$ cat config.mk
export PLATFORM = ihp-sg13g2
export DESIGN_NAME = run_host
export DESIGN_NICKNAME = d
export VERILOG_FILES = /design/src/rtl/run_host_pkg.sv /design/src/rtl/run_host.sv
export SDC_FILE = /design/constraint.sdc
export NUM_CORES = 1
export LEC_CHECK = 0
export BUFFER_PORTS_ARGS = -buffer_cell sg13g2_buf_4
export CORE_MARGIN = 25
export CORE_UTILIZATION = 54
export DETAILED_ROUTE_END_ITERATION = 8
export PLACE_DENSITY = 0.81
export REMOVE_ABC_BUFFERS = 1
export SLEW_MARGIN = 20
export SYNTH_ARGS = -nofsm -noshare
export SYNTH_HDL_FRONTEND = slang
export SYNTH_SLANG_ARGS = --single-unit
$ cat constraint.sdc
create_clock -name clk -period 1.6 [get_ports clk]
set_input_delay 0.08 -clock clk [delete_from_list [all_inputs] [get_ports clk]]
set_output_delay 0.08 -clock clk [all_outputs]
set_load 0.01 [all_outputs]
$ cat src/rtl/run_host_pkg.sv
// run_host_pkg: shared definitions for the host-side run sequencer and the
// core top level (memory map of the operand/result convention, FSM states).
// No ports; imported with `import run_host_pkg::*;`.
package run_host_pkg;

    // Data-memory operand/result convention shared with the core top level.
    localparam int unsigned EXP_ADDR  = 4;
    localparam int unsigned CNT_ADDR  = 5;
    localparam int unsigned RES_BASE  = 0;
    localparam int unsigned RES_WORDS = 4;

    // Width of the shared RUN/READ counter and of the reported cycle count.
    localparam int unsigned CNT_W = 12;

    typedef enum logic [2:0] {
        S_IDLE     = 3'd0,
        S_LOAD_EXP = 3'd1,
        S_LOAD_CNT = 3'd2,
        S_START    = 3'd3,
        S_RUN      = 3'd4,
        S_READ     = 3'd5,
        S_REPORT   = 3'd6
    } state_t;

endpackage

$ cat src/rtl/run_host.sv
// run_host: host-side sequencer for the 9-bit core. On `go` it writes the
// exponent/counter operands to data memory, pulses `cpu_start`, waits for
// `cpu_done` under a cycle budget, then reads four result bytes back.
//
// Ports:
//   clk, reset_n              clock, asynchronous active-low reset
//   go, exp_in, cnt_in        run request and operands (latched at go)
//   mem_own                   host owns the data-memory port
//   mem_wr_en/mem_rd_en       data-memory strobes
//   mem_addr/mem_wdata        data-memory address / write data
//   mem_rdata                 data-memory read data (combinational)
//   cpu_start, cpu_done       core handshake (launch on start fall, done pulse)
//   busy                      high outside IDLE
//   result_valid              one-cycle pulse in REPORT
//   result, cycles, timeout   run outcome, held until the next accepted go
module run_host
    import run_host_pkg::*;
#(
    parameter int unsigned AW        = 8,
    parameter int unsigned TIMEOUT   = 2000,
    parameter int unsigned START_LEN = 2
) (
    input  logic             clk,
    input  logic             reset_n,
    input  logic             go,
    input  logic [7:0]       exp_in,
    input  logic [7:0]       cnt_in,
    output logic             mem_own,
    output logic             mem_wr_en,
    output logic             mem_rd_en,
    output logic [AW-1:0]    mem_addr,
    output logic [7:0]       mem_wdata,
    input  logic [7:0]       mem_rdata,
    output logic             cpu_start,
    input  logic             cpu_done,
    output logic             busy,
    output logic             result_valid,
    output logic [31:0]      result,
    output logic [CNT_W-1:0] cycles,
    output logic             timeout
);

    if (TIMEOUT < 1 || TIMEOUT > 4095) begin : g_bad_timeout
        $error("run_host: TIMEOUT must be in 1..4095");
    end
    if (START_LEN < 1) begin : g_bad_start_len
        $error("run_host: START_LEN must be at least 1");
    end

    localparam logic [CNT_W-1:0] TIMEOUT_C   = CNT_W'(TIMEOUT);
    localparam logic [CNT_W-1:0] RUN_LAST    = CNT_W'(TIMEOUT - 1);
    localparam logic [CNT_W-1:0] START_LAST  = CNT_W'(START_LEN - 1);
    localparam logic [CNT_W-1:0] READ_LAST   = CNT_W'(RES_WORDS - 1);

    state_t           state_q,   state_d;
    logic [CNT_W-1:0] cnt_q,     cnt_d;
    logic [7:0]       exp_op_q,  exp_op_d;
    logic [7:0]       cnt_op_q,  cnt_op_d;
    logic [31:0]      result_q,  result_d;
    logic [CNT_W-1:0] cycles_q,  cycles_d;
    logic             timeout_q, timeout_d;

    always_ff @(posedge clk or negedge reset_n) begin
        if (!reset_n) begin
            state_q   <= S_IDLE;
            cnt_q     <= '0;
            exp_op_q  <= '0;
            cnt_op_q  <= '0;
            result_q  <= '0;
            cycles_q  <= '0;
            timeout_q <= 1'b0;
        end else begin
            state_q   <= state_d;
            cnt_q     <= cnt_d;
            exp_op_q  <= exp_op_d;
            cnt_op_q  <= cnt_op_d;
            result_q  <= result_d;
            cycles_q  <= cycles_d;
            timeout_q <= timeout_d;
        end
    end

    always_comb begin
        state_d   = state_q;
        cnt_d     = cnt_q;
        exp_op_d  = exp_op_q;
        cnt_op_d  = cnt_op_q;
        result_d  = result_q;
        cycles_d  = cycles_q;
        timeout_d = timeout_q;

        mem_own      = 1'b0;
        mem_wr_en    = 1'b0;
        mem_rd_en    = 1'b0;
        mem_addr     = '0;
        mem_wdata    = '0;
        cpu_start    = 1'b0;
        result_valid = 1'b0;

        unique case (state_q)
            S_IDLE: begin
                if (go) begin
                    exp_op_d  = exp_in;
                    cnt_op_d  = cnt_in;
                    result_d  = '0;
                    cycles_d  = '0;
                    timeout_d = 1'b0;
                    state_d   = S_LOAD_EXP;
                end
            end
            S_LOAD_EXP: begin
                mem_own   = 1'b1;
                mem_wr_en = 1'b1;
                mem_addr  = AW'(EXP_ADDR);
                mem_wdata = exp_op_q;
                state_d   = S_LOAD_CNT;
            end
            S_LOAD_CNT: begin
                mem_own   = 1'b1;
                mem_wr_en = 1'b1;
                mem_addr  = AW'(CNT_ADDR);
                mem_wdata = cnt_op_q;
                cnt_d     = '0;
                state_d   = S_START;
            end
            S_START: begin
                // The same counter times the start pulse, then restarts for RUN.
                cpu_start = 1'b1;
                if (cnt_q == START_LAST) begin
                    cnt_d   = '0;
                    state_d = S_RUN;
                end else begin
                    cnt_d = cnt_q + 1'b1;
                end
            end
            S_RUN: begin
                // done wins over the budget when both land in the same cycle.
                if (cpu_done) begin
                    cycles_d = cnt_q + 1'b1;
                    cnt_d    = '0;
                    state_d  = S_READ;
                end else if (cnt_q == RUN_LAST) begin
                    timeout_d = 1'b1;
                    cycles_d  = TIMEOUT_C;
                    cnt_d     = '0;
                    state_d   = S_READ;
                end else begin
                    cnt_d = cnt_q + 1'b1;
                end
            end
            S_READ: begin
                mem_own   = 1'b1;
                mem_rd_en = 1'b1;
                mem_addr  = AW'(RES_BASE) + AW'(cnt_q);
                unique case (cnt_q[1:0])
                    2'd0:    result_d[7:0]   = mem_rdata;
                    2'd1:    result_d[15:8]  = mem_rdata;
                    2'd2:    result_d[23:16] = mem_rdata;
                    default: result_d[31:24] = mem_rdata;
                endcase
                if (cnt_q == READ_LAST) begin
                    cnt_d   = '0;
                    state_d = S_REPORT;
                end else begin
                    cnt_d = cnt_q + 1'b1;
                end
            end
            S_REPORT: begin
                result_valid = 1'b1;
                state_d      = S_IDLE;
            end
            default: begin
                state_d = S_IDLE;
            end
        endcase
    end

    assign busy    = (state_q != S_IDLE);
    assign result  = result_q;
    assign cycles  = cycles_q;
    assign timeout = timeout_q;

endmodule

======== Word-level counts from Yosys, hierarchy flattened ========
Index checks and enable logic that the tools add are counted.
word-level totals
  flip-flop bits (word level) ............. 76
  bits in latches ......................... 0
  memory bits (writable) .................. 0
  ROM bits ................................ 0
  output and inout bits ................... 67
  word-level logic and storage cells ...... 81
  memories ................................ 0
cells by class
  add/subtract/negate cells ............... 1
  multipliers ............................. 0
  div/mod/pow operators ................... 0
  order comparisons ....................... 0
  equality and inequality tests ........... 21
  shifts and indexed selects .............. 0
  mux-type cells .......................... 32
  bitwise operators ....................... 0
  reductions and logical operators ........ 17
operators with widths
  kind                                                                number
  12-bit 2-to-1 mux                                                   7
  32-bit case mux with 2 select lines                                 1
  12-bit case mux with 4 select lines                                 1
  32-bit 2-to-1 mux                                                   1
  8-bit 2-to-1 mux                                                    4
  12-bit case mux with 2 select lines                                 1
  8-bit case mux with 3 select lines                                  1
  3-bit case mux with 6 select lines                                  1
  8-bit case mux with 2 select lines                                  1
  3-bit 2-to-1 mux                                                    5
  3-bit AND reduction                                                 5
  12-bit by 1-bit adder with 12-bit output (second input constant)    1
  12-bit by 1-bit == test with 1-bit output (second input constant)   1
  12-bit by 11-bit == test with 1-bit output (second input constant)  1
  12-bit by 2-bit == test with 1-bit output (second input constant)   1
  2-bit != test (second input constant)                               6
  3-bit == test (second input constant)                               3
  1-bit 2-to-1 mux                                                    8
  4-bit AND reduction                                                 2
  3-bit by 2-bit == test with 1-bit output (second input constant)    2
  2-bit by 1-bit != test with 1-bit output (second input constant)    3
  3-bit OR reduction                                                  2
  2-bit nonzero test                                                  2
  4-bit nonzero test                                                  1
  other kinds (10)                                                    10

======== Depth between registers and ports, before layout ========
Gate-level depths: netlist of run 1.
  depth after elaboration ................. 4
  depth in mapped cells ................... 7
  gate-level depth less buffers ........... 4

======== Least setup slack after synthesis of run 1 ========
Ideal clock, no wire load.
  path kind ............................... register -> register
  start point ............................. register cnt_q[2]
  end point ............................... register cnt_q[10]
  arrival time ............................ 1.094 ns
  required time ........................... 1.468 ns
  path slack .............................. 0.374 ns
  cell stages (with the launch flop) ...... 7
  path buffers ............................ 2
  period minus slack after synthesis ...... 1.226 ns
  path through ............................ dfrbpq_1 > buf_8 > nand4_1 > buf_4 > or4_1 > a221oi_1 > nor2_1
on the way
  word-level cells in the longest chain between the ends .. 4
  elaborated cells between the ends (all ways) .. 9
  classes of those cells .................. 1 x add/sub; 3 x eq/ne; 5 x mux
RTL lines
  what                                                                                                           RTL line         text
  from (decl)                                                                                                    run_host.sv:56   logic [CNT_W-1:0] cnt_q, cnt_d;
  from (signal assigned)                                                                                         run_host.sv:74   cnt_q <= cnt_d;
  12-bit by 1-bit adder with 12-bit output / 12-bit by 11-bit == test with 1-bit output (equally long branches)  n/a
  12-bit 2-to-1 mux                                                                                              run_host.sv:142  end else if (cnt_q == RUN_LAST) begin
  12-bit 2-to-1 mux                                                                                              run_host.sv:138  if (cpu_done) begin
  12-bit case mux with 4 select lines (*)                                                                        run_host.sv:100  unique case (state_q)
Every way passes the cells marked *; elsewhere a longest branch is shown, timed or not.
A chain may end at the register's enable or synchronous reset.

======== Worst setup path in the final report of run 1 ========
  start point ............................. register state_q[1]
  end point ............................... output port mem_own
on the way
  word-level cells in the longest chain between the ends .. 3
  elaborated cells between the ends (all ways) .. 5
  classes of those cells .................. 3 x eq/ne; 1 x mux; 1 x reduce/logical
RTL lines
  what                                         RTL line         text
  from (decl)                                  run_host.sv:55   state_t state_q, state_d;
  from (signal assigned)                       run_host.sv:73   state_q <= state_d;
  3-bit == test, or another cell as far along  run_host.sv:100
  3-bit OR reduction (no line) (*)             n/a
  1-bit 2-to-1 mux (*)                         run_host.sv:100
  to (decl)                                    run_host.sv:28   output logic mem_own,
Marks and branches as above.

==> results of run 1 <==
## repair_timing
item | CTS | global route
setup endpoints to repair | 0 | 14
hold buffers | 16 | 0
gates resized for setup | 0 | 3
setup buffers | 0 | 1
endpoints found under the hold margin | 16 | 0
## how the worst max path moves through the flow
| stage | to | slack [ns] | depth (start not counted) |
|---|---|---|---|
| 2_1_floorplan | cnt_q[10] | -0.1 | 4 |
| 3_3_place_gp | cnt_q[6] | 0.24 | 5 |
| 3_5_place_dp | cnt_q[9] | 0.18 | 5 |
| 4_1_cts | mem_addr[7] | 0.03 | 6 |
| 5_1_grt | mem_own | 0.002 | 5 |
| 6_report | mem_own | 0.13 | 5 |
## metal layers
metal	routed length (um)	vias up	share of wire (%)	global-route usage, %
Metal5	9	-	0.057	0
Metal3	7175	86	46	13.29
Metal4	365	2	2.3	0.01723
Metal1	-	1646	-	-
Metal2	8181	1560	52	20.14
## state kept, by name (all words and copies together) (netlist names)
name,flops
timeout,1
cycles,12
exp_op_q,8
state_q,3
result,32
cnt_q,12
cnt_op_q,8
## per-stage QoR
step                      util [%]  cells  total power [W]  instance area [um^2]
after floorplan                  -    333         0.004523                  6673
after global placement       68.02    473         0.005510                  8375
after detailed placement     68.02    473         0.005560                  8375
after CTS                    73.50    510         0.006871                  9050
after global routing         73.64    511         0.007200                  9067
final                        73.64    511         0.006883                  9067
## power breakdown
| part | internal, W | switching [W] |
|---|---|---|
| Combinational | 0.00112 | 0.00114 |
| Clock | 0.000761 | 0.000507 |
| Sequential | 0.00318 | 0.000181 |
| Total | 0.00506 | 0.00182 |
## cell families (layout without fill, tap and decap cells)
kind of cell	count (synthesis)	in the layout	synth area share [%]
simple gates	121	121	16.43
flops	76	76	54.20
compound gates	59	59	9.133
mux	51	51	13.47
buf+inv	32	190	3.804
xor+xnor	14	14	2.958
## cells in the final DEF (no fill, tap or decap), drive strengths merged
| cell | netlist | final |
|---|---|---|
| nor4 | 7 | 7 |
| o21ai | 16 | 16 |
| mux2 | 51 | 51 |
| a221oi | 5 | 5 |
| nand3b | 7 | 7 |
| a22oi | 11 | 11 |
| nor2 | 33 | 33 |
| xor2 | 1 | 1 |
| and3 | 5 | 5 |
| nand2 | 15 | 15 |
| nor3 | 9 | 9 |
| or2 | 3 | 3 |
| dfrbpq | 76 | 76 |
| a21oi | 16 | 16 |
| inv | 12 | 16 |
| buf | 20 | 158 |
| nor2b | 1 | 1 |
| xnor2 | 13 | 13 |
| or3 | 5 | 5 |
| and2 | 12 | 12 |
| dlygate4sd3 | 0 | 16 |
| or4 | 2 | 2 |
| and4 | 1 | 1 |
| nand2b | 5 | 5 |
| nand3 | 9 | 9 |
| a21o | 11 | 11 |
| nand4 | 7 | 7 |
## worst max-delay path: cells and delay by family, from the launching register on
| family | cells | cell delay, ns |
|---|---|---|
| AO/OA/AOI/OAI | 1 | 0.19 |
| buffers and inverters | 3 | 0.46 |
| flip-flops | 1 | 0.24 |
| AND/OR/NAND/NOR | 1 | 0.16 |
## layout make-up
cell class              count  area (um^2)
repair buffers            157         1970
clock buffers              17        391.9
clock inverters             4        21.77
multi-input cells         245         2892
fillers                   495         3246
inverters                  12        67.13
flip-flops and latches     76         3723
==> results.toml, run 1 <==
[critical_path]
cp.arrival_ns = 1.39
worstSetupPathType = "reg2out"
path_cells = "buf_1 -> buf_1 -> nand2b_1 -> o21ai_1 -> buf_4"
startpoint = "state_q[1]"
path_max_fanout = 7
worstReg2RegStart = "cnt_q[3]"
start_kind = "flip-flop"
crit_slowest_cell = "dfrbpq_1"
end_kind = "primary output"
max_stage_delay_ns = 0.24
worstRegToRegCells = 5
crit_required_ns = 1.52
rr_endpoint = "cnt_q[9]"
crit_top_cell = "buf_1"
r2r_slack_ns = 0.14

[placed_design]
dp_hpwl_um = 12010
pre_cts_ws_ns = 0.1818
io_buffer_count = 94
place.gp.congestion = 0.5519

[sta]
worst_hold_slack_ns = 0.03418
drv_fanout = 1
maxSlewHeadroom_pct = 85.21
setup_tns_ns = 0
setup-violations-final = 0
finClkSkew_ns = 0.006488
slew_viol_final = 0
period_minus_slack_ns = 1.468
rsz0062_at_grt = "no"
max_slew.worst_pin.slew_ns = 0.3709
max_freq_ghz = 0.6814
final.setup.worst_slack_ns = 0.1325
hold_viol_final = 0
timing.final.crit_share_pct = 91.72

[synth]
ys.flop_type = "dfrbpq_1"
yosysUniqueCellTypes = 32
synth_top_area_share_pct = 54.20
synthTopCellsByCount = "76 x dfrbpq_1, 51 x mux2_1, 32 x nor2_1"
ys_seq_area_share_pct = 54.20
yosys_warnings = 1
synth-seq-cells = 76
netlist_area_um2 = 6869
synth_largest_area_cell = "dfrbpq_1"
synth.area.top_cells = "dfrbpq_1 54%, mux2_1 13%, nor2_1 3.4%, xnor2_1 2.7%, o21ai_1 2.1%"
synth_most_common_cell = "dfrbpq_1"
syn_inst = 353
synth_area_per_cell_um2 = 19.46

[global_routing]
overflow = 0
grt_pass1_wl_um = 23880
grt_usage_pct = 8.172
grt_max_degree = 17
first_global_vias = 3279
antenna_found_initial = 0

[die]
core-area_um2 = 12310
placementRows = 29
initial_core_util_pct = 55.79
taps = 0
die_h_um = 162.8
io_pins = 95
die_w_um = 162.8
die_area_um2 = 26500

[min_path]
worst_hold_path_type = "in2reg"
hold_depth = 3
min_from = "mem_rdata[6]"
holdPathEnd = "result[6]"

[job]
maxCapViolCount = 0

[pwr]
p_leak_nw = 284.9
power.ir.vdd_worst_v = 0.009745
p_per_area_nw_per_um2 = 759.1

[clock_tree]
h-tree-depth = 4
clk_latency_ns = 0.34
cts_buffers = 17
cts_tree = "done"
cts_buffer_depth = 2
cts_sinks = 76
clk_root_buffer_cell = "buf_4"
clk_pin_slew_ns = 0.04

[detailed_routing]
detailroute.via_count = 3294
drc = 0
initialDrtViolationCount = 136
firstDrtPassIters = 5
drtAntennaViolNets = 0
vias_per_cell = 6.446
totalWireLength_um = 15730
drt-wirelength-per-cell_um = 30.79

[run_status]
status = "finished, violations left"
failed_checks = "max-fanout violations"

[layout]
layout.nets = 537
syn_to_final_growth_pct = 31.99
final_layout_size_suffix_gt1_share_pct = 23.29
n_antenna_cell = 0
(Power assumes the default switching activity.)
==> run 2: changes to the inputs <==
--- a/config.mk
+++ b/config.mk
@@ -7,9 +7,9 @@
 export LEC_CHECK = 0
 export BUFFER_PORTS_ARGS = -buffer_cell sg13g2_buf_4
 export CORE_MARGIN = 25
-export CORE_UTILIZATION = 54
+export CORE_UTILIZATION = 30
+export CTS_BUF_LIST = sg13g2_buf_4
 export DETAILED_ROUTE_END_ITERATION = 8
-export PLACE_DENSITY = 0.81
 export REMOVE_ABC_BUFFERS = 1
 export SLEW_MARGIN = 20
 export SYNTH_ARGS = -nofsm -noshare
==> results.toml, run 2 (synthesis results as in run 1) <==
[run_status]
status = "finished, violations left"
failed_checks = "max-fanout violations"

[critical_path]
crit_slowest_cell = "dfrbpq_1"
path_max_fanout = 8
cp.arrival_ns = 1.38
worstRegToRegCells = 6
worstSetupPathType = "reg2out"
max_stage_delay_ns = 0.25
end_kind = "primary output"
crit_required_ns = 1.52
path_cells = "buf_1 -> buf_1 -> inv_1 -> nor2_2 -> buf_8 -> a22oi_1 -> nor2_1 -> buf_4"
start_kind = "flip-flop"
crit_top_cell = "buf_1"

[die]
die_h_um = 201.3
io_pins = 95
placementRows = 39
die_area_um2 = 40530
initial_core_util_pct = 30.92
die_w_um = 201.3
taps = 0
core-area_um2 = 22220

[pwr]
power.ir.vdd_worst_v = 0.009060
p_leak_nw = 889.5
p_per_area_nw_per_um2 = 720.7
internal-power_w = 0.004695
clock_power_share_pct = 13.0
combPwrFrac_pct = 34.7
p_sw_w = 0.001733
switching_share_pct = 26.95
p_seq_share_pct = 52.3

[job]
maxCapViolCount = 0

[sta]
rsz0062_at_grt = "no"
max_freq_ghz = 0.6862
setup-violations-final = 0
hold_viol_final = 0
drv_fanout = 1
setup_tns_ns = 0
finClkSkew_ns = 0.008038
period_minus_slack_ns = 1.457
final.setup.worst_slack_ns = 0.1427
max_slew.worst_pin.slew_ns = 0.3362
slew_viol_final = 0
timing.final.crit_share_pct = 91.08
maxSlewHeadroom_pct = 86.59

[global_routing]
first_global_vias = 3414
grt_usage_pct = 5.416
overflow = 0
grt_pass1_wl_um = 24150
grt_max_degree = 17
antenna_found_initial = 0

[detailed_routing]
firstDrtPassIters = 4
initialDrtViolationCount = 100
drc = 0
vias_per_cell = 6.208
drt-wirelength-per-cell_um = 31.74
totalWireLength_um = 16160
detailroute.via_count = 3160
drtAntennaViolNets = 0

[layout]
n_antenna_cell = 0
final_layout_size_suffix_gt1_share_pct = 23.18
largest_reg_flops = 32
ff_latch_area_um2 = 3723
final_common_cell = "buf_4"
layout.nets = 535
final_cell_mix = "111 x buf_4, 76 x dfrbpq_1, 51 x mux2_1, 44 x buf_1, 31 x nor2_1"
multi_input_area_um2 = 2892
syn_to_final_growth_pct = 29.85
n_fill_cell = 1367

[clock_tree]
h-tree-depth = 4
cts_buffer_depth = 2
clk_latency_ns = 0.29
cts_sinks = 76
cts_tree = "done"
clk_root_buffer_cell = "buf_4"
cts_buffers = 17
clk_pin_slew_ns = 0.05

[placed_design]
io_buffer_count = 94
place.gp.congestion = 0.5242
dp_hpwl_um = 12680
pre_cts_ws_ns = 0.2309

[min_path]
worst_hold_path_type = "in2reg"
hold_depth = 3
[run 2: cell count changes in the layout (fill, tap and decap cells not counted), sizes merged]
cell / delta
buf: -2
[run 2: what timing repair did]
item,in CTS,in global routing
hold buffers,16,0
cloned,0,0
resized for setup,1,2
setup buffers,0,1
hold endpoints to repair,16,0
setup endpoints to repair,8,12
pin swaps,0,1
[run 2: final timing paths]
path | from | to | slack, ns
worst min register to register | timeout | timeout | 0.31
min in group asynchronous | reset_n | cycles[3] | 0.19
worst min-delay path | cpu_done | cycles[10] | 0.08
worst max-delay path | state_q[0] | mem_wdata[2] | 0.14
max in group asynchronous | reset_n | cnt_op_q[5] | 1.10
worst max register to register | cnt_q[3] | cnt_q[10] | 0.23
[run 2: critical path: cells and delay by family (launching register included)]
| family | cells | cell delay (ns) |
|---|---|---|
| simple gates | 2 | 0.16 |
| compound gates | 1 | 0.07 |
| flops | 1 | 0.25 |
| buf+inv | 5 | 0.61 |
[run 2: metrics by stage]
stage	hold WS, ns	util (%)	cell area (um^2)	instances	power [W]
final	0.07823	40.14	8920	509	0.006428
after global routing	0.05347	40.14	8920	509	0.006764
after CTS	0.07051	40.01	8891	508	0.006459
after detailed placement	0.2769	37.61	8357	471	0.005589
after global placement	0.2756	37.61	8357	471	0.005555
after floorplan	0.1770	-	6673	333	0.004523
[run 2: power by group through the flow]
stage	clock network, W	logic (W)	registers (W)
detailed placement	0	0.00219	0.00340
CTS	0.000856	0.00224	0.00337
global placement	0	0.00216	0.00339
floorplan	0	0.00108	0.00344
global route	0.000929	0.00243	0.00340
finish	0.000837	0.00223	0.00336
[run 2: routing by layer]
| metal | vias up | wire [um] | GRT usage (%) |
|---|---|---|---|
| Metal1 | 1628 | - | - |
| Metal2 | 1494 | 8382 | 12.75 |
| Metal3 | 38 | 7580 | 9.246 |
| Metal4 | 0 | 194 | 0.03316 |
| Metal5 | - | 0 | 0 |
[run 2: final cells by class]
cell class,instances,area share [%]
timing repair buffer,155,22.07
clock buffer,17,2.766
clock inverter,4,0.2441
sequential,76,41.74
inverter,12,0.7526
multi-input combinational,245,32.42
